This run uses the ASAP7 PDK with modified .lib files. The gates' delay, capacitance and power values were changed, so the results differ from those of the original ASAP7. The other PDK files (.lef, .gds, wire RC) are unchanged.

==> src/rtl/sync_frame_tx_pkg.sv <==
// Shared definitions for both ends of the 1011-sync serial link.
// Holds the FSM encoding, default sync pattern and counter sizing helper.
package sync_frame_tx_pkg;

    localparam int SYNC_W_DEF = 4;
    localparam logic [SYNC_W_DEF-1:0] SYNC_PATTERN_DEF = 4'b1011;

    // Gray-style encoding, matching the receive-side detector
    typedef enum logic [2:0] {
        IDLE = 3'b000,
        SYNC = 3'b001,
        DATA = 3'b011,
        PAR  = 3'b010,
        GAP  = 3'b110
    } state_e;

    function automatic int cnt_width(input int a, input int b, input int c);
        int m;
        m = 1;
        if (a > m) m = a;
        if (b > m) m = b;
        if (c > m) m = c;
        return (m > 1) ? $clog2(m) : 1;
    endfunction

endpackage

==> src/rtl/sync_frame_tx_piso.sv <==
// Parallel-in serial-out register; MSB is presented first, shifts toward MSB.
// Load has priority over shift; contents clear on reset.
module piso_shift #(
    parameter int W = 8
) (
    input  logic         clk_i,
    input  logic         rst_ni,
    input  logic         load_i,
    input  logic         shift_i,
    input  logic [W-1:0] din_i,
    output logic         msb_o
);

    logic [W-1:0] data_q, data_d;

    always_comb begin
        data_d = data_q;
        if (load_i) begin
            data_d = din_i;
        end else if (shift_i) begin
            data_d = data_q << 1;
        end
    end

    always_ff @(posedge clk_i or negedge rst_ni) begin
        if (!rst_ni) begin
            data_q <= '0;
        end else begin
            data_q <= data_d;
        end
    end

    assign msb_o = data_q[W-1];

endmodule

==> src/rtl/sync_frame_tx.sv <==
// Serial frame transmitter: sync pattern, data MSB first, optional parity, idle gap.
// First sync bit appears the cycle after accept; din_ready low from accept until the gap ends.
module sync_frame_tx
    import sync_frame_tx_pkg::*;
#(
    parameter int                DATA_W       = 8,
    parameter int                SYNC_W       = SYNC_W_DEF,
    parameter logic [SYNC_W-1:0] SYNC_PATTERN = SYNC_PATTERN_DEF,
    parameter bit                PARITY_EN    = 1'b1,
    parameter bit                PARITY_ODD   = 1'b0,
    parameter int                GAP_CYCLES   = 2
) (
    input  logic              clk,
    input  logic              rst,
    input  logic [DATA_W-1:0] din,
    input  logic              din_valid,
    output logic              din_ready,
    output logic              sout,
    output logic              frame_start,
    output logic              busy
);

    localparam int CW = cnt_width(SYNC_W, DATA_W, GAP_CYCLES);

    state_e        state_q, state_d;
    logic [CW-1:0] cnt_q, cnt_d;
    logic          parity_q, parity_d;
    logic          sout_q, sout_d;
    logic          fs_q, fs_d;
    logic          rdy_q, rdy_d;
    logic          accept;
    logic          cnt_zero;
    logic          load;
    logic          shift;
    logic          data_msb;
    logic          sync_bit;

    assign accept   = (state_q == IDLE) && rdy_q && din_valid;
    assign cnt_zero = (cnt_q == '0);

    always_ff @(posedge clk or negedge rst) begin
        if (!rst) begin
            state_q  <= IDLE;
            cnt_q    <= '0;
            parity_q <= 1'b0;
            sout_q   <= 1'b0;
            fs_q     <= 1'b0;
            rdy_q    <= 1'b0;
        end else begin
            state_q  <= state_d;
            cnt_q    <= cnt_d;
            parity_q <= parity_d;
            sout_q   <= sout_d;
            fs_q     <= fs_d;
            rdy_q    <= rdy_d;
        end
    end

    always_comb begin
        state_d  = state_q;
        cnt_d    = cnt_q;
        parity_d = parity_q;
        case (state_q)
            IDLE: begin
                if (accept) begin
                    state_d  = SYNC;
                    cnt_d    = CW'(SYNC_W - 1);
                    parity_d = (^din) ^ PARITY_ODD;
                end
            end
            SYNC: begin
                if (cnt_zero) begin
                    state_d = DATA;
                    cnt_d   = CW'(DATA_W - 1);
                end else begin
                    cnt_d = cnt_q - CW'(1);
                end
            end
            DATA: begin
                if (!cnt_zero) begin
                    cnt_d = cnt_q - CW'(1);
                end else if (PARITY_EN) begin
                    state_d = PAR;
                end else if (GAP_CYCLES > 0) begin
                    state_d = GAP;
                    cnt_d   = CW'(GAP_CYCLES - 1);
                end else begin
                    state_d = IDLE;
                end
            end
            PAR: begin
                if (GAP_CYCLES > 0) begin
                    state_d = GAP;
                    cnt_d   = CW'(GAP_CYCLES - 1);
                end else begin
                    state_d = IDLE;
                end
            end
            GAP: begin
                if (cnt_zero) begin
                    state_d = IDLE;
                end else begin
                    cnt_d = cnt_q - CW'(1);
                end
            end
            default: state_d = IDLE;
        endcase
    end

    // sout is registered, so its next value is chosen from the next state
    always_comb begin
        sync_bit = 1'b0;
        for (int i = 0; i < SYNC_W; i++) begin
            if (cnt_d == CW'(i)) sync_bit = SYNC_PATTERN[i];
        end
        case (state_d)
            SYNC:    sout_d = sync_bit;
            DATA:    sout_d = data_msb;
            PAR:     sout_d = parity_d;
            default: sout_d = 1'b0;
        endcase
        fs_d  = accept;
        rdy_d = (state_d == IDLE);
        load  = accept;
        shift = (state_d == DATA);
    end

    piso_shift #(
        .W (DATA_W)
    ) u_piso (
        .clk_i   (clk),
        .rst_ni  (rst),
        .load_i  (load),
        .shift_i (shift),
        .din_i   (din),
        .msb_o   (data_msb)
    );

    assign sout        = sout_q;
    assign frame_start = fs_q;
    assign din_ready   = rdy_q;
    assign busy        = (state_q != IDLE);

endmodule

==> config.mk <==
export PLATFORM = asap7
export DESIGN_NAME = sync_frame_tx
export DESIGN_NICKNAME = d
export VERILOG_FILES = /design/src/rtl/sync_frame_tx_pkg.sv /design/src/rtl/sync_frame_tx_piso.sv /design/src/rtl/sync_frame_tx.sv
export SDC_FILE = /design/constraint.sdc
export NUM_CORES = 1
export LEC_CHECK = 0
export BUFFER_PORTS_ARGS = -buffer_cell BUFx4_ASAP7_75t_R
export CAP_MARGIN = 10
export CORE_AREA = 1 1 7.6 7.8
export CORNER = TC
export DETAILED_ROUTE_END_ITERATION = 7
export DIE_AREA = 0 0 8.6 8.8
export HOLD_SLACK_MARGIN = 5.0
export PLACE_DENSITY_LB_ADDON = 0.1
export RECOVER_POWER = 25
export SLEW_MARGIN = 20
export SYNTH_ARGS = -nofsm -noshare
export SYNTH_HDL_FRONTEND = slang
export SYNTH_SLANG_ARGS = --single-unit
export TC_NLDM_LIB_FILES = /design/modified/asap7sc7p5t_AO_RVT_TT_nldm_211120.lib /design/modified/asap7sc7p5t_INVBUF_RVT_TT_nldm_220122.lib /design/modified/asap7sc7p5t_OA_RVT_TT_nldm_211120.lib /design/modified/asap7sc7p5t_SIMPLE_RVT_TT_nldm_211120.lib /design/modified/asap7sc7p5t_SEQ_RVT_TT_nldm_220123.lib
==> constraint.sdc <==
# times in ps, capacitances in fF
create_clock -name clk -period 706 [get_ports clk]
set_input_delay 70.6 -clock clk [delete_from_list [all_inputs] [get_ports clk]]
set_output_delay 70.6 -clock clk [all_outputs]
set_load 0.5 [all_outputs]
==> asap7_excerpts/config.mk <==
# Excerpt of asap7/config.mk
# A value set with ?= is a default, which the design's own settings replace.
export DONT_USE_CELLS          = *x1p*_ASAP7* *xp*_ASAP7*
export DONT_USE_CELLS          += SDF* ICG*
export IO_PLACER_H             ?= M4
export IO_PLACER_V             ?= M5
export PLACE_DENSITY ?= 0.60
export MIN_ROUTING_LAYER       ?= M2
export MIN_CLK_ROUTING_LAYER   ?= M4
export MAX_ROUTING_LAYER       ?= M7
==> asap7_excerpts/tech.lef <==
# Excerpt of asap7/lef/asap7_tech_1x_201209.lef
LAYER M1
  TYPE ROUTING ;
  DIRECTION VERTICAL ;
  PITCH 0.036 ;
  WIDTH 0.018 ;
END M1
LAYER M2
  TYPE ROUTING ;
  DIRECTION HORIZONTAL ;
  WIDTH 0.018 ;
  PITCH 0.045 0.036 ;
END M2
LAYER M3
  TYPE ROUTING ;
  DIRECTION VERTICAL ;
  PITCH 0.036 ;
  WIDTH 0.018 ;
END M3
LAYER M4
  TYPE ROUTING ;
  DIRECTION HORIZONTAL ;
  PITCH 0.048 ;
  WIDTH 0.024 ;
END M4
LAYER M5
  TYPE ROUTING ;
  DIRECTION VERTICAL ;
  PITCH 0.048 ;
  WIDTH 0.024 ;
END M5
LAYER M6
  TYPE ROUTING ;
  DIRECTION HORIZONTAL ;
  PITCH 0.064 ;
  WIDTH 0.032 ;
END M6
LAYER M7
  TYPE ROUTING ;
  DIRECTION VERTICAL ;
  PITCH 0.064 ;
  WIDTH 0.032 ;
  TYPE ROUTING ;
  DIRECTION VERTICAL ;
END M7
# Excerpt of asap7/lef/asap7sc7p5t_28_R_1x_220121a.lef
SITE asap7sc7p5t
  CLASS CORE ;
  SIZE 0.054 BY 0.270 ;
END asap7sc7p5t
==> asap7_excerpts/setRC.tcl <==
# Excerpt of asap7/setRC.tcl
# Resistance in kohm and capacitance in fF, per um of wire. Final timing uses extracted values instead.
set_layer_rc -layer M2 -resistance 4.62311E-02 -capacitance 1.84542E-01
set_layer_rc -layer M3 -resistance 3.63251E-02 -capacitance 1.53955E-01
set_layer_rc -layer M4 -resistance 2.03083E-02 -capacitance 1.89434E-01
set_layer_rc -layer M5 -resistance 1.93005E-02 -capacitance 1.71593E-01
set_layer_rc -layer M6 -resistance 1.18619E-02 -capacitance 1.76146E-01
set_layer_rc -layer M7 -resistance 1.25311E-02 -capacitance 1.47030E-01
set_wire_rc -signal -resistance 3.23151E-02 -capacitance 1.73323E-01
set_wire_rc -clock -resistance 5.13971E-02 -capacitance 1.44549E-01
==> asap7_excerpts/modified/cells.lib <==
/* modified .lib: these are not the original PDK's values */
/* Excerpt of the modified library that the flow read. It holds, for a selection of cell families,
   the type with the most total area after synthesis (run 1). Some cells of the worst setup path
   after synthesis (run 1) are included. Delay tables are given for some arcs of that path, cut to
   the rows and columns near its slews and loads. The other tables are samples, cut to their first
   index points. All files have the units and conditions of the first. Other cells, attributes and
   tables are omitted. */
/* /design/modified/asap7sc7p5t_AO_RVT_TT_nldm_211120.lib (modified) */
library (asap7sc7p5t_AO_RVT_TT_nldm_211120) {
  delay_model : table_lookup;
  capacitive_load_unit (1,ff);
  leakage_power_unit : "1pW";
  time_unit : "1ps";
  voltage_unit : "1V";
  nom_voltage : 0.7;
  lu_table_template (delay_template_7x7_x1) {
    variable_1 : input_net_transition;
    variable_2 : total_output_net_capacitance;
  }
  power_lut_template (power_template_7x7_x1) {
    variable_1 : input_transition_time;
    variable_2 : total_output_net_capacitance;
  }
  cell (AO21x2_ASAP7_75t_R) {
    area : 0.10206;
    pin (Y) {
      direction : output;
      function : "(A1 * A2) + (B)";
      timing () {
        related_pin : "A1";
        timing_sense : positive_unate;
        timing_type : combinational;
        cell_rise (delay_template_7x7_x1) {
          index_1 ("5, 10");
          index_2 ("1.44, 2.88");
          values ( \
            "15.0103, 17.7186", \
            "15.8583, 18.5618" \
          );
        }
      }
    }
    pin (A1) {
      direction : input;
      capacitance : 0.445071;
    }
    pin (A2) {
      direction : input;
      capacitance : 0.45744;
    }
    pin (B) {
      direction : input;
      capacitance : 0.457957;
    }
  }
  cell (AOI211x1_ASAP7_75t_R) {
    area : 0.17496;
    leakage_power () {
      value : 73.6925;
    }
    pin (Y) {
      direction : output;
      function : "(!A1 * !B * !C) + (!A2 * !B * !C)";
      internal_power () {
        related_pin : "C";
        when : "(!A1 * !A2 * !B)";
        rise_power (power_template_7x7_x1) {
          index_1 ("5, 10");
          index_2 ("0.72, 1.44, 2.88");
          values ( \
            "0.146942, 0.148871, 0.150557", \
            "0.143348, 0.145209, 0.148021" \
          );
        }
      }
    }
    pin (A1) {
      direction : input;
      capacitance : 0.657082;
    }
    pin (A2) {
      direction : input;
      capacitance : 0.724046;
    }
    pin (B) {
      direction : input;
      capacitance : 0.704538;
    }
    pin (C) {
      direction : input;
      capacitance : 0.771352;
    }
  }
}
/* /design/modified/asap7sc7p5t_INVBUF_RVT_TT_nldm_220122.lib (modified) */
library (asap7sc7p5t_INVBUF_RVT_TT_nldm_211120) {
  lu_table_template (delay_template_7x7_x1) {
    variable_1 : input_net_transition;
    variable_2 : total_output_net_capacitance;
  }
  cell (BUFx2_ASAP7_75t_R) {
    area : 0.0729;
    leakage_power () {
      value : 117.326;
    }
    pin (Y) {
      direction : output;
      function : "A";
    }
    pin (A) {
      direction : input;
      capacitance : 0.587707;
    }
  }
  cell (BUFx6f_ASAP7_75t_R) {
    area : 0.1458;
    pin (Y) {
      direction : output;
      function : "A";
      timing () {
        related_pin : "A";
        timing_sense : positive_unate;
        timing_type : combinational;
        cell_rise (delay_template_7x7_x1) {
          index_1 ("5, 10, 20");
          index_2 ("5.76, 11.52");
          values ( \
            "14.7149, 18.3721", \
            "16.1993, 19.8617", \
            "19.0337, 22.6809" \
          );
        }
      }
    }
    pin (A) {
      direction : input;
      capacitance : 1.32316;
    }
  }
  cell (INVx1_ASAP7_75t_R) {
    area : 0.04374;
    leakage_power () {
      value : 43.485;
    }
    pin (Y) {
      direction : output;
      function : "!A";
      timing () {
        related_pin : "A";
        timing_sense : negative_unate;
        timing_type : combinational;
        cell_rise (delay_template_7x7_x1) {
          index_1 ("5, 10");
          index_2 ("0.72, 1.44, 2.88");
          values ( \
            "7.32158, 10.4317, 16.51", \
            "9.22132, 12.3129, 18.3517" \
          );
        }
      }
    }
    pin (A) {
      direction : input;
      capacitance : 0.762511;
    }
  }
}
/* /design/modified/asap7sc7p5t_OA_RVT_TT_nldm_211120.lib (modified) */
library (asap7sc7p5t_OA_RVT_TT_nldm_211120) {
  lu_table_template (delay_template_7x7_x1) {
    variable_1 : input_net_transition;
    variable_2 : total_output_net_capacitance;
  }
  cell (OA211x2_ASAP7_75t_R) {
    area : 0.11664;
    pin (Y) {
      direction : output;
      function : "(A1 * B * C) + (A2 * B * C)";
      timing () {
        related_pin : "A2";
        timing_sense : positive_unate;
        timing_type : combinational;
        cell_rise (delay_template_7x7_x1) {
          index_1 ("10, 20, 40");
          index_2 ("1.44, 2.88, 5.76");
          values ( \
            "37.1822, 42.8923, 52.4107", \
            "41.387, 47.1401, 56.6483", \
            "49.1393, 54.8153, 64.3473" \
          );
        }
      }
    }
    pin (A1) {
      direction : input;
      capacitance : 0.444164;
    }
    pin (A2) {
      direction : input;
      capacitance : 0.470386;
    }
    pin (B) {
      direction : input;
      capacitance : 0.358369;
    }
    pin (C) {
      direction : input;
      capacitance : 0.368053;
    }
  }
  cell (OA21x2_ASAP7_75t_R) {
    area : 0.10206;
    pin (Y) {
      direction : output;
      function : "(A1 * B) + (A2 * B)";
      timing () {
        related_pin : "A1";
        timing_sense : positive_unate;
        timing_type : combinational;
        cell_rise (delay_template_7x7_x1) {
          index_1 ("10, 20, 40");
          index_2 ("1.44, 2.88, 5.76");
          values ( \
            "31.1212, 36.1931, 44.9913", \
            "35.6769, 40.6718, 49.4854", \
            "43.3606, 48.4635, 57.2534" \
          );
        }
      }
    }
    pin (A1) {
      direction : input;
      capacitance : 0.504762;
    }
    pin (A2) {
      direction : input;
      capacitance : 0.532251;
    }
    pin (B) {
      direction : input;
      capacitance : 0.521115;
    }
  }
  cell (OAI21x1_ASAP7_75t_R) {
    area : 0.11664;
    leakage_power () {
      value : 182.111;
    }
    pin (Y) {
      direction : output;
      function : "(!A1 * !A2) + (!B)";
    }
    pin (A1) {
      direction : input;
      capacitance : 1.01228;
    }
    pin (A2) {
      direction : input;
      capacitance : 0.866772;
    }
    pin (B) {
      direction : input;
      capacitance : 1.13813;
    }
  }
}
/* /design/modified/asap7sc7p5t_SIMPLE_RVT_TT_nldm_211120.lib (modified) */
library (asap7sc7p5t_SIMPLE_RVT_TT_nldm_211120) {
  lu_table_template (delay_template_7x7_x1) {
    variable_1 : input_net_transition;
    variable_2 : total_output_net_capacitance;
  }
  power_lut_template (power_template_7x7_x1) {
    variable_1 : input_transition_time;
    variable_2 : total_output_net_capacitance;
  }
  cell (AND3x1_ASAP7_75t_R) {
    area : 0.08748;
    leakage_power () {
      value : 140.056;
    }
    pin (Y) {
      direction : output;
      function : "(A * B * C)";
      timing () {
        related_pin : "A";
        timing_sense : positive_unate;
        timing_type : combinational;
        cell_rise (delay_template_7x7_x1) {
          index_1 ("5, 10, 20");
          index_2 ("0.72, 1.44, 2.88");
          values ( \
            "17.0845, 20.0348, 25.0803", \
            "18.0952, 21.0824, 26.0699", \
            "20.3308, 23.2321, 28.2688" \
          );
        }
      }
    }
    pin (A) {
      direction : input;
      capacitance : 0.713604;
    }
    pin (B) {
      direction : input;
      capacitance : 0.669148;
    }
    pin (C) {
      direction : input;
      capacitance : 0.668271;
    }
  }
  cell (NAND3x2_ASAP7_75t_R) {
    area : 0.2916;
    leakage_power () {
      value : 348.617;
    }
    pin (Y) {
      direction : output;
      function : "(!A) + (!B) + (!C)";
      timing () {
        related_pin : "B";
        timing_sense : negative_unate;
        timing_type : combinational;
        cell_rise (delay_template_7x7_x1) {
          index_1 ("40, 80, 160");
          index_2 ("1.44, 2.88");
          values ( \
            "22.6374, 26.3811", \
            "31.1515, 35.9558", \
            "43.425, 49.8398" \
          );
        }
      }
    }
    pin (A) {
      direction : input;
      capacitance : 2.72316;
    }
    pin (B) {
      direction : input;
      capacitance : 2.6619;
    }
    pin (C) {
      direction : input;
      capacitance : 2.45621;
    }
  }
  cell (NOR2x1_ASAP7_75t_R) {
    area : 0.08748;
    leakage_power () {
      value : 71.3946;
    }
    pin (Y) {
      direction : output;
      function : "(!A * !B)";
      timing () {
        related_pin : "A";
        timing_sense : negative_unate;
        timing_type : combinational;
        cell_rise (delay_template_7x7_x1) {
          index_1 ("5, 10, 20");
          index_2 ("0.72, 1.44");
          values ( \
            "9.59102, 12.4904", \
            "11.1448, 14.0671", \
            "13.6119, 16.8636" \
          );
        }
      }
    }
    pin (A) {
      direction : input;
      capacitance : 1.13154;
    }
    pin (B) {
      direction : input;
      capacitance : 1.14941;
    }
  }
  cell (OR2x2_ASAP7_75t_R) {
    area : 0.08748;
    leakage_power () {
      value : 235.792;
    }
    pin (Y) {
      direction : output;
      function : "(A) + (B)";
    }
    pin (A) {
      direction : input;
      capacitance : 0.592859;
    }
    pin (B) {
      direction : input;
      capacitance : 0.609294;
    }
  }
  cell (OR3x1_ASAP7_75t_R) {
    area : 0.08748;
    pin (Y) {
      direction : output;
      function : "(A) + (B) + (C)";
      timing () {
        related_pin : "C";
        timing_sense : positive_unate;
        timing_type : combinational;
        cell_rise (delay_template_7x7_x1) {
          index_1 ("10, 20");
          index_2 ("0.72, 1.44, 2.88");
          values ( \
            "11.8503, 14.1777, 18.531", \
            "14.1734, 16.4681, 20.8144" \
          );
        }
      }
    }
    pin (A) {
      direction : input;
      capacitance : 0.692066;
    }
    pin (B) {
      direction : input;
      capacitance : 0.647083;
    }
    pin (C) {
      direction : input;
      capacitance : 0.647417;
    }
  }
  cell (TIEHIx1_ASAP7_75t_R) {
    area : 0.04374;
    leakage_power () {
      value : 1.25387;
    }
    pin (H) {
      direction : output;
      function : "1";
    }
  }
  cell (XNOR2x2_ASAP7_75t_R) {
    area : 0.16038;
    leakage_power () {
      value : 293.306;
    }
    pin (Y) {
      direction : output;
      function : "(A * B) + (!A * !B)";
      timing () {
        related_pin : "A";
        timing_sense : positive_unate;
        timing_type : combinational;
        when : "B";
        cell_rise (delay_template_7x7_x1) {
          index_1 ("5, 10");
          index_2 ("1.44, 2.88");
          values ( \
            "19.4394, 22.72", \
            "20.4643, 23.7446" \
          );
        }
      }
      internal_power () {
        related_pin : "B";
        when : "!A";
        rise_power (power_template_7x7_x1) {
          index_1 ("5, 10");
          index_2 ("1.44, 2.88, 5.76");
          values ( \
            "0.347681, 0.353246, 0.358714", \
            "0.34487, 0.350204, 0.355472" \
          );
        }
      }
    }
    pin (A) {
      direction : input;
      capacitance : 0.87539;
    }
    pin (B) {
      direction : input;
      capacitance : 0.846313;
    }
  }
}
/* /design/modified/asap7sc7p5t_SEQ_RVT_TT_nldm_220123.lib (modified) */
library (asap7sc7p5t_SEQ_RVT_TT_nldm_220123) {
  lu_table_template (delay_template_7x7) {
    variable_1 : input_net_transition;
    variable_2 : total_output_net_capacitance;
  }
  power_lut_template (passive_power_template_7x1) {
    variable_1 : input_transition_time;
  }
  cell (DFFASRHQNx1_ASAP7_75t_R) {
    area : 0.37908;
    leakage_power () {
      value : 337.609;
    }
    pin (QN) {
      direction : output;
      function : "IQN";
      timing () {
        related_pin : "CLK";
        timing_sense : non_unate;
        timing_type : rising_edge;
        cell_fall (delay_template_7x7) {
          index_1 ("5, 10");
          index_2 ("5.76, 11.52");
          values ( \
            "103.226, 130.893", \
            "105.439, 133.112" \
          );
        }
      }
    }
    pin (CLK) {
      direction : input;
      capacitance : 0.398093;
      internal_power () {
        when : "(!D * !RESETN * !SETN * !QN)";
        rise_power (passive_power_template_7x1) {
          index_1 ("5, 10");
          values ( \
            "0.224292, 0.221851" \
          );
        }
      }
    }
    pin (D) {
      direction : input;
      capacitance : 0.483044;
    }
    pin (RESETN) {
      direction : input;
      capacitance : 0.636219;
    }
    pin (SETN) {
      direction : input;
      capacitance : 0.928327;
    }
    ff (IQN,IQNN) {
      clear : "!SETN";
      clocked_on : "CLK";
      next_state : "!D";
      preset : "!RESETN";
    }
  }
}
Results with the modified .lib:
# --- Yosys cells after proc, flatten, opt, wreduce, memory -nomap -nowiden ---
# Cells that the tools add are included.
totals:
  output_inout_bits: 4
  register_bits: 18
  inputBits: 11
op_classes:
  n_eq_ne: 10
  n_mux: 18
  reduce_logical: 10
  n_addsub: 1
op_table:
  columns: ["operator", "n"]
  rows:
  - ["2-to-1 mux 3 bit", 7]
  - ["== test 3 x 2 -> 1 bit (second input constant)", 6]
  - ["2-to-1 mux 8 bit", 2]
  - ["case mux 3 bit (5 select lines)", 1]
  - ["zero test 3 bit", 4]
  - ["case mux 3 bit (4 select lines)", 1]
  - ["== test 3 x 1 -> 1 bit (second input constant)", 3]
  - ["parity 8 bit", 1]
  - ["2-to-1 mux 1 bit", 6]
  - ["== test 3 bit (second input constant)", 1]
  - ["case mux 1 bit (3 select lines)", 1]
  - ["nonzero test 3 bit", 1]
  - ["subtractor 3 x 1 -> 3 bit (second input constant)", 1]
  - ["logical AND 1 bit", 2]
  - ["nonzero test 2 bit", 1]
  - ["OR reduction 2 bit", 1]

# --- Logic depth before layout (Yosys ltp) ---
# Gate-level depths: netlist (run 1).
logic_depth:
  ltp_word: 11
  depth_mapped: 6
  mapped_depth_nobuf: 5

# --- Cells and area by module ---
# From an unflattened synthesis (run 1), not the netlist that was laid out.
hier_totals:
  hier_cells: 123
  hier_area_um2: 17.642
modules_own_cells:
  columns: ["module", "seq_area_each_um2", "area_each_um2", "cells_per_inst", "instances"]
  rows:
  - ["sync_frame_tx", 3.791, 11.504, 81, 1]
  - ["piso_shift", 3.033, 6.138, 42, 1]

# --- Least setup slack after synthesis (run 1) ---
# OpenSTA, ideal clock, no wires.
synth_path:
  path_kind: "register to register"
  startpoint: "reg cnt_q[0]"
  endpoint: "reg cnt_q[1]"
  arrival_ps: 258.3
  slack_ps: 424.2
  path_stages_with_launch: 7
  required_ps: 682.5
  path_cell_list: "DFFASRHQNx1 NAND3x2 OA211x2 BUFx6f OA21x2 OR3x1 AO21x2"
synth_between:
  elab_chain_len: 3
synth_rtl:
  columns: ["item", "line_no", "rtl"]
  rows:
  - ["from (decl)", "sync_frame_tx.sv:26", "logic [CW-1:0] cnt_q, cnt_d;"]
  - ["from (signal assigned)", "sync_frame_tx.sv:51", "cnt_q <= cnt_d;"]
  - ["subtractor 3 x 1 -> 3 bit or zero test 3 bit (tied branches)", null, null]
  - ["2-to-1 mux 3 bit (on tied branches)", "sync_frame_tx.sv:72, sync_frame_tx.sv:80, sync_frame_tx.sv:100", null]
  - ["case mux 3 bit (4 select lines) (*)", "sync_frame_tx.sv:63", "case (state_q)"]
  - ["net cnt_d[1]", "sync_frame_tx.sv:26", null]
# The timed path passes the listed nets; every way through them passes the cells marked *.
# A chain may end at the register's enable or synchronous reset.

# --- Worst setup path after layout (run 1) ---
# Same ends and word-level chain as after synthesis.

# --- Use of the excerpt's cells after synthesis (run 1) ---
synth_cells_by_type:
  columns: ["lib_cell", "n", "total_area_um2"]
  rows:
  - ["DFFASRHQNx1", 18, 6.823]
  - ["AOI211x1", 8, 1.400]
  - ["XNOR2x2", 7, 1.123]
  - ["AND3x1", 12, 1.050]
  - ["OAI21x1", 4, 0.467]
  - ["INVx1", 10, 0.437]
  - ["OR2x2", 5, 0.437]
  - ["BUFx2", 5, 0.364]
  - ["OA21x2", 3, 0.306]
  - ["NAND3x2", 1, 0.292]
  - ["NOR2x1", 3, 0.262]
  - ["OA211x2", 2, 0.233]
  - ["OR3x1", 2, 0.175]
  - ["BUFx6f", 1, 0.146]
  - ["AO21x2", 1, 0.102]
  - ["TIEHIx1", 1, 0.044]
  - ["other types (13)", 27, 2.814]
  - ["all cells", 110, 16.475]

# --- Slew, load and delay along the worst setup path after synthesis (run 1) ---
# OpenSTA, ideal clock, no wires.
synth_path_start:
  path_kind: "register to register"
  launch_clk_at_ps: 0.0
synth_path_arcs:
  columns: ["lib_cell", "pins", "edges", "input_transition_ps", "load_cap_fF", "arc_delay_ps"]
  rows:
  - ["DFFASRHQNx1", "CLK to QN", "rise to fall", 0.0, 6.50, 104.6]
  - ["NAND3x2", "B to Y", "fall to rise", 78.1, 2.08, 32.8]
  - ["OA211x2", "A2 to Y", "rise to rise", 32.5, 1.32, 45.8]
  - ["BUFx6f", "A to Y", "rise to rise", 19.6, 7.77, 20.2]
  - ["OA21x2", "A1 to Y", "rise to rise", 13.6, 0.63, 29.9]
  - ["OR3x1", "C to Y", "rise to rise", 12.4, 0.45, 11.5]
  - ["AO21x2", "A1 to Y", "rise to rise", 6.8, 0.48, 13.5]
synth_capture:
  arrival_ps: 258.3
  required_ps: 682.5
  slack_ps: 424.2

Results with the modified .lib:
==> impl_metrics.tcl, run 1 <==
set metrics [dict create \
    status "complete, no violations" \
    crit_type "register to register" \
    max_cap_violations 0 \
    synth_compound_area_frac 0.2549 \
    fill_cells 227 \
    post_dp_cell_area_um2 19.42 \
    max_clock_freq_mhz 2893 \
    syn_inst 110 \
    netlist_area_um2 16.48 \
    fin_setup_tns_ps 0 \
    cp_slowest_cell "DFFASRHQNx1" \
    pre_cts_slack_ps 369.8 \
    clock_latency_ps 38 \
    area_growth_pct 19.29 \
    mostFrequentLayoutCells "DFFASRHQNx1 (18), TIEHIx1 (18), BUFx4 (13), AND3x1 (12), INVx1 (11)" \
    ys_seq_elements 18 \
    cp-end-kind "register" \
    ios 15 \
    synth-xor-area-share 0.06814 \
    drv_slew 0 \
    regArea_um2 6.823 \
    synth_warnings 1 \
    setup_ws_ps 360.3 \
    detail-route-antenna-nets 0 \
    grt_overflow_total 0 \
    grt_max_degree 25 \
    min_path_type "input pin to async pin" \
    power.density_nw_per_um2 7163 \
    slew_headroom 0.5568 \
    die_y_um 8.800 \
    core_um2 42.34 \
    synth_seq_area_share 0.4142 \
    cts_buffers 3 \
    vias 1086 \
    required_ps 724 \
    wl_m2_um 121 \
    cpPeakStageDelay_ps 119 \
    finalWirelength_um 277 \
    skew_ps 2.935 \
    drt-pass1-iter-count 3 \
    max_slew.worst_pin.slew_ps 141.8 \
    final_cells 186 \
    drc 0 \
    leakagePower_nw 13.92 \
    synth_cell_types 29 \
    ir_worst_vdd_uv 1128 \
    grt_pass1_vias 1033 \
    drtIter0Drc 40 \
    hpwl_um 204.2 \
    cts_buffer_depth 2 \
    yosys.area_share.simple 0.1956 \
    syn_area_per_cell_um2 0.1498 \
    setup_viol 0 \
    cts_tree "done" \
    htree_levels 1 \
    fin_area_um2 19.65 \
    cts_setup_buffers 0 \
    ys_top_cells_by_area "DFFASRHQNx1 (41%), AOI211x1 (8.5%), XNOR2x2 (6.8%), AND3x1 (6.4%), AO21x1 (5.3%)" \
    cts_resized 0 \
    cp_max_fo 12 \
    start_util 0.3891 \
    port_buffers 14 \
    diodes 0 \
    routedWlPerCell_um 1.489 \
    highest_layer "M5" \
    die_x_um 8.600 \
    hold_buffers 0 \
    dieArea_um2 75.68 \
    totalPowerFinal_mw 0.1408 \
    finalCoreUtilization 0.4642 \
    wl_m3_um 126 \
    groute.usage.overall 0.04674 \
    whs_ps 19.87 \
    rsz0062_at_grt "false" \
    start_kind "register" \
    yosys.area_share.adder 0 \
    dpl.cell_count 182 \
    finalNetCount 150 \
    min_period_over_period 0.4897 \
    cts.sinks 18 \
    rows 24 \
    grt_first_pass_wirelength_um 457 \
    drive_above_1_share 0.3043 \
    synth.top_cell.area_share 0.4142 \
    synth_top_area_cell "DFFASRHQNx1" \
    path_cells "NAND3x2 -> OA211x2 -> OA21x2 -> OR3x1 -> AO21x2" \
    clkTransAtPathRegs_ps 26 \
    routabilityCongestion 0.4807 \
    hold_violations 0 \
    multi_input_comb_area_um2 8.544 \
    period_needed_ps 345.7 \
    cts-root-buf "BUFx2" \
    synth_comb_area_leader "compound AO/OA/AOI/OAI gates" \
    via_per_inst 5.839 \
    m4_length_um 16 \
    cp.arrival_ps 364 \
]
==> cell type report <==
type	instances	area share
Multi-Input combinational cell	74	0.4347
Sequential cell	18	0.3472
Timing Repair Buffer	14	0.07122
Tap cell	48	0.07122
Tie cell	18	0.04006
Inverter	10	0.02226
Clock buffer	3	0.01113
Clock inverter	1	0.002226
==> sequential cells by signal (all words and copies together), names as in the netlist <==
name / flops
u_piso.data_q: 8
frame_start: 1
sout: 1
parity_q: 1
din_ready: 1
cnt_q: 3
state_q: 3
==> where the power goes <==
group / switching, mW / total [mW] / internal (mW)
clock network: 0.00873 / 0.0116 / 0.00286
registers: 0.0198 / 0.0614 / 0.0416
logic: 0.0348 / 0.0677 / 0.0330
==> cells by family after synthesis <==
logic type             Yosys count
AND/OR/NAND/NOR                 33
XOR/XNOR                         7
flip-flops                      18
buffers and inverters           17
other                            1
AO/OA/AOI/OAI                   34
==> final timing paths <==
| check | from | end | slack, ps | cells past startpoint |
|---|---|---|---|---|
| min in group clk | din[7] | u_piso.data_q[7] | 44 | 2 |
| worst max-delay path | cnt_q[0] | cnt_q[1] | 360 | 5 |
| worst min register to register | u_piso.data_q[3] | u_piso.data_q[3] | 79 | 2 |
| worst max register to register | cnt_q[0] | cnt_q[1] | 360 | 5 |
| max in group asynchronous | rst | u_piso.data_q[3] | 664 | 1 |
| worst min-delay path | rst | state_q[2] | 20 | 1 |
==> synth_stat cells <==
library cell	instances
AND2x2	3
AND3x1	12
AND5x1	1
AO21x1	10
AO21x2	1
AO22x1	2
AO32x1	1
AOI211x1	8
AOI21x1	1
BUFx2	5
BUFx4f	1
BUFx6f	1
DFFASRHQNx1	18
INVx1	10
NAND2x1	3
NAND2x2	1
NAND3x2	1
NOR2x1	3
OA211x2	2
OA21x2	3
OA222x2	1
OA22x2	1
OAI21x1	4
OR2x2	5
OR3x1	2
OR4x1	1
OR5x1	1
TIEHIx1	1
XNOR2x2	7
==> critical path: cells and delay by family (launching register included) <==
kind / cells / cell delay (ps)
AOI/OAI and AO/OA: 3 / 140
DFF: 1 / 119
and+or+nand+nor: 2 / 65
==> routing by layer <==
metal  track usage  vias to the layer above
M6               0                        0
M4         0.01287                       13
M5         0.02011                        0
M2          0.1141                      614
M1               -                      423
M3         0.08186                       36
M7               0                        -
Note: power is estimated with default switching activity, not from simulation.
==> inputs of run 2 (changes only) <==
clock period = 351 ps   (was 706 ps; I/O delays follow)
Results with the modified .lib:
==> impl_metrics.tcl, run 2 (synthesis results as in run 1) <==
set metrics [dict create \
    largest_register_ff_count 8 \
    port_buffers 14 \
    drv_slew 0 \
    whs_ps 7.959 \
    area_growth_pct 23.54 \
    rrSetupSlack_ps 51 \
    hold_violations 0 \
    regArea_um2 6.823 \
    crit_type "register to register" \
    routedWlPerCell_um 1.474 \
    grt_pass1_vias 1101 \
    ios 15 \
    groute.usage.overall 0.05068 \
    rows 24 \
    reg_top3 "u_piso.data_q x8, cnt_q x3, state_q x3" \
    startpoint "state_q[1]" \
    start_kind "register" \
    die_x_um 8.600 \
    drc 0 \
    mostFrequentLayoutCells "DFFASRHQNx1 (18), TIEHIx1 (18), BUFx4 (14), AND3x1 (12), INVx1 (11)" \
    grt_max_degree 19 \
    final_cells 194 \
    cts_buffers 3 \
    clkTransAtPathRegs_ps 26 \
    start_util 0.3891 \
    fin_setup_tns_ps 0 \
    setup_ws_ps 51.10 \
    pre_cts_slack_ps 55.18 \
    min_path_type "input pin to register" \
    slew_headroom 0.6784 \
    largest_register "u_piso.data_q" \
    setup_viol 0 \
    cts_resized 0 \
    skew_ps 1.553 \
    max_clock_freq_mhz 3334 \
    cts_tree "done" \
    power.density_nw_per_um2 14340 \
    dpl.cell_count 188 \
    cts_buffer_depth 2 \
    min_period_over_period 0.8544 \
    via_per_inst 5.639 \
    rr_startpoint "state_q[1]" \
    core_um2 42.34 \
    cts.sinks 18 \
    finalNetCount 158 \
    required_ps 370 \
    period_needed_ps 299.9 \
    cp.arrival_ps 319 \
    drive_above_1_share 0.3425 \
    status "complete, no violations" \
    max_slew.worst_pin.slew_ps 102.9 \
    ir_worst_vdd_uv 2596 \
    clock_latency_ps 37 \
    multi_input_comb_area_um2 8.544 \
    grt_first_pass_wirelength_um 493 \
    htree_levels 1 \
    max_cap_violations 0 \
    totalPowerFinal_mw 0.2918 \
    rsz0062_at_grt "false" \
    detail-route-antenna-nets 0 \
    drtIter0Drc 43 \
    vias 1094 \
    finalWirelength_um 286 \
    die_y_um 8.800 \
    reg2reg_depth 5 \
    grt_overflow_total 0 \
    leakagePower_nw 14.77 \
    cts-root-buf "BUFx2" \
    reg2reg_to "sout" \
    cp_max_fo 9 \
    endpoint "sout" \
    fill_cells 242 \
    diodes 0 \
    routabilityCongestion 0.4742 \
    dieArea_um2 75.68 \
    cp-end-kind "register" \
    hpwl_um 214.3 \
    drt-pass1-iter-count 3 \
]
[run 2: changes by cell type in the layout (fill, tap and decap cells not counted)]
cell,change
BUFx2,+1
BUFx3,+6
BUFx4,+1
[run 2: what timing repair did]
action | in CTS | in global routing
setup buffers | 0 | 0
hold buffers | 2 | 0
endpoints found under the setup margin | 0 | 0
hold endpoints to repair | 18 | 0
[run 2: how the worst min path moves through the flow]
stage          depth (start not counted)  startpoint  slack (ps)               end
2_1_floorplan                          0         rst           8          cnt_q[0]
6_report                               2      din[3]           8  u_piso.data_q[3]
3_5_place_dp                           1         rst          32         din_ready
4_1_cts                                2      din[7]           6  u_piso.data_q[7]
3_3_place_gp                           1         rst          32         din_ready
5_1_grt                                2      din[3]           5  u_piso.data_q[3]
[run 2: power by group]
group          internal [mW]  total (mW)  switching [mW]  leakage [nW]
Sequential            0.0836       0.109          0.0257          3.61
Clock                0.00575      0.0230          0.0172         0.198
Combinational         0.0722       0.159          0.0872          11.0
Total                  0.162       0.292           0.130          14.8
[run 2: area by class of cell]
type	count	share of cell area
Clock buffer	3	0.01074
Clock inverter	1	0.002149
Inverter	10	0.02149
Multi-Input combinational cell	74	0.4198
Sequential cell	18	0.3352
Tap cell	48	0.06877
Tie cell	18	0.03868
Timing Repair Buffer	22	0.1032
[run 2: per-stage QoR]
| step | cell area (um^2) | util |
|---|---|---|
| 3_3_place_gp | 19.95 | 0.4711 |
| 4_1_cts | 20.35 | 0.4807 |
| 5_1_grt | 20.35 | 0.4807 |
| 3_5_place_dp | 19.95 | 0.4711 |
| 2_1_floorplan | 17.22 | - |
| 6_report | 20.35 | 0.4807 |
[run 2: routing by layer]
layer | track usage | share of wire | wire length (um)
M5 | 0.01954 | 0.035 | 10
M7 | 0 | 0 | 0
M3 | 0.1017 | 0.49 | 140
M2 | 0.1109 | 0.43 | 122
M4 | 0.01394 | 0.042 | 12
M6 | 0 | 0 | 0
[run 2: worst max-delay path, stage by stage, from the launching register on]
cell and delay [ps]:
DFFASRHQNx1 119, INVx1 41, AND3x1 23, OA222x2 50, OA22x2 35, AO21x1 14
==> inputs of run 3 (changes only) <==
CORE_AREA = 1 1 7.8 8   (was 1 1 7.6 7.8)
DIE_AREA = 0 0 8.8 9   (was 0 0 8.6 8.8)
SYNTH_HIERARCHICAL = 1   (was default)
SYNTH_MINIMUM_KEEP_SIZE = 0   (was default)
Results with the modified .lib:
==> impl_metrics.tcl, run 3 <==
set metrics [dict create \
    area_growth_pct 18.26 \
    drtIter0Drc 38 \
    required_ps 386 \
    clkTransAtPathRegs_ps 26 \
    hpwl_um 225.9 \
    min_period_over_period 0.8777 \
    syn_inst 123 \
    slew_headroom 0.7546 \
    power.density_nw_per_um2 15810 \
    synth_cell_types 30 \
    synth.top_cell.area_share 0.3868 \
    synth-main-ff-cell "DFFASRHQNx1" \
    grt_pass1_vias 1088 \
    cpPeakStageDelay_ps 108 \
    setup_viol 0 \
    period_needed_ps 308.1 \
    leakagePower_nw 14.19 \
    hold-path-endpoint "u_piso/data_q[1]" \
    rrSetupSlack_ps 43 \
    path_cells "NAND3x2 -> AO21x1 -> AO32x1 -> AND2x2 -> NAND2x1 -> OA211x2 -> AO21x2" \
    routedWlPerCell_um 1.382 \
    finalNetCount 166 \
    cts_setup_buffers 0 \
    max_clock_freq_mhz 3246 \
    drc 0 \
    ir_worst_vdd_uv 2333 \
    ys_seq_elements 18 \
    largest_register_ff_count 8 \
    cp.arrival_ps 343 \
    crit_type "register to register" \
    max_cap_violations 0 \
    ios 15 \
    async_flop_share 1.000 \
    cp_max_fo 15 \
    start_util 0.3872 \
    finalWirelength_um 282 \
    cp_slowest_cell "DFFASRHQNx1" \
    routabilityCongestion 0.4793 \
    via_per_inst 5.730 \
    cts-root-buf "BUFx2" \
    cts_buffer_depth 2 \
    min-delay-start "din[1]" \
    synth_warnings 33 \
    grt_first_pass_wirelength_um 489 \
    reg2reg_depth 7 \
    groute.usage.overall 0.04858 \
    hold_buffers 2 \
    rsz0062_at_grt "false" \
    diodes 0 \
    hold_violations 0 \
    syn_area_per_cell_um2 0.1434 \
    die_x_um 8.800 \
    max_slew.worst_pin.slew_ps 78.53 \
    synth_top_area_cell "DFFASRHQNx1" \
    clock_latency_ps 38 \
    rr_startpoint "cnt_q[2]" \
    skew_ps 3.046 \
    vias 1169 \
    fin_area_um2 20.86 \
    reg2reg_to "u_piso/data_q[4]" \
    reg_top3 "u_piso/data_q x8, cnt_q x3, state_q x3" \
    mostFrequentLayoutCells "INVx1 (18), DFFASRHQNx1 (18), TIEHIx1 (18), BUFx4 (14)" \
    yosysMostFrequentCell "DFFASRHQNx1" \
    detail-route-antenna-nets 0 \
    fin_setup_tns_ps 0 \
    core_um2 45.56 \
    grt_max_degree 19 \
    cts.sinks 18 \
    cts_resized 0 \
    htree_levels 1 \
    cp-end-kind "register" \
    setup_ws_ps 42.93 \
    grt_overflow_total 0 \
    holdPathStages 2 \
    min_path_type "input pin to register" \
    ys_top_cells_by_area "DFFASRHQNx1 (39%), XNOR2x2 (6.4%), AO21x1 (6.0%), NAND2x1 (6.0%), OA211x2 (6.0%)" \
    post_dp_cell_area_um2 20.46 \
    netlist_area_um2 17.64 \
    drv_slew 0 \
    drt-pass1-iter-count 2 \
    yosys-top-cells-count "DFFASRHQNx1 (18), INVx1 (17), AO21x1 (12), NAND2x1 (12), OA211x2 (9)" \
    drive_above_1_share 0.3831 \
    dieArea_um2 79.20 \
    port_buffers 14 \
    status "complete, no violations" \
    synth_seq_area_share 0.3868 \
    cts_tree "done" \
    start_kind "register" \
    largest_register "u_piso/data_q" \
    rows 25 \
    cts_buffers 3 \
    pre_cts_slack_ps 47.58 \
    die_y_um 9 \
]
run 3: cell count changes after synthesis, moves of 5 or more:
cell	delta
OR2x2	-5
AOI211x1	-8
OA211x2	+7
NAND2x1	+9
INVx1	+7
AND3x1	-9
run 3: power breakdown:
part           switching, mW  leakage, nW  total, mW  internal (mW)
combinational          0.109         10.4      0.195         0.0865
clock                 0.0179        0.198     0.0236        0.00576
sequential            0.0229         3.64      0.111         0.0880
total                  0.149         14.2      0.330          0.180
run 3: worst max path at each step:
| stage | start | endpoint |
|---|---|---|
| 6_report | cnt_q[2] | u_piso/data_q[4] |
| 5_1_grt | cnt_q[2] | u_piso/data_q[3] |
| 4_1_cts | cnt_q[1] | u_piso/data_q[5] |
| 3_5_place_dp | cnt_q[1] | u_piso/data_q[4] |
| 3_3_place_gp | cnt_q[1] | u_piso/data_q[3] |
| 2_1_floorplan | state_q[0] | u_piso/data_q[3] |
run 3: final cells by class:
type	count	area (um^2)
Clock buffer	3	0.2187
Clock inverter	1	0.04374
Fill cell	252	24.70
Inverter	19	0.8602
Multi-Input combinational cell	73	8.573
Sequential cell	18	6.823
Tap cell	50	1.458
Tie cell	18	0.7873
Timing Repair Buffer	22	2.100
run 3: worst max-delay path: cells and delay by family (launching register included):
kind             cells  cell delay (ps)
flip-flops           1              108
AO/OA/AOI/OAI        4              111
AND/OR/NAND/NOR      3               82
run 3: routing by layer:
| metal | global-route usage | routed length [um] |
|---|---|---|
| M4 | 0.01563 | 18 |
| M5 | 0.01519 | 7 |
| M6 | 0 | 0 |
| M7 | 0 | 0 |
| M2 | 0.1135 | 124 |
| M3 | 0.09249 | 133 |
run 3: cells by family (layout without fill, tap and decap cells):
| family | after synthesis | after routing | synth area share |
|---|---|---|---|
| compound gates | 38 | 38 | 0.2653 |
| xor+xnor | 7 | 7 | 0.06364 |
| fa+ha+maj | 1 | 1 | 0.007438 |
| buf+inv | 30 | 45 | 0.1223 |
| flops | 18 | 18 | 0.3868 |
| other cells | 2 | 18 | 0.004959 |
| simple gates | 27 | 27 | 0.1496 |
run 3: through the flow:
stage	total power [mW]	hold slack (ps)	util	instances
final	0.3298	8.142	0.4579	204
after global routing	0.3467	5.725	0.4579	204
after CTS	0.3317	6.629	0.4579	204
after detailed placement	0.3083	31.53	0.4490	198
after global placement	0.3077	31.72	0.4490	198
after floorplan	0.2911	8.012	-	139
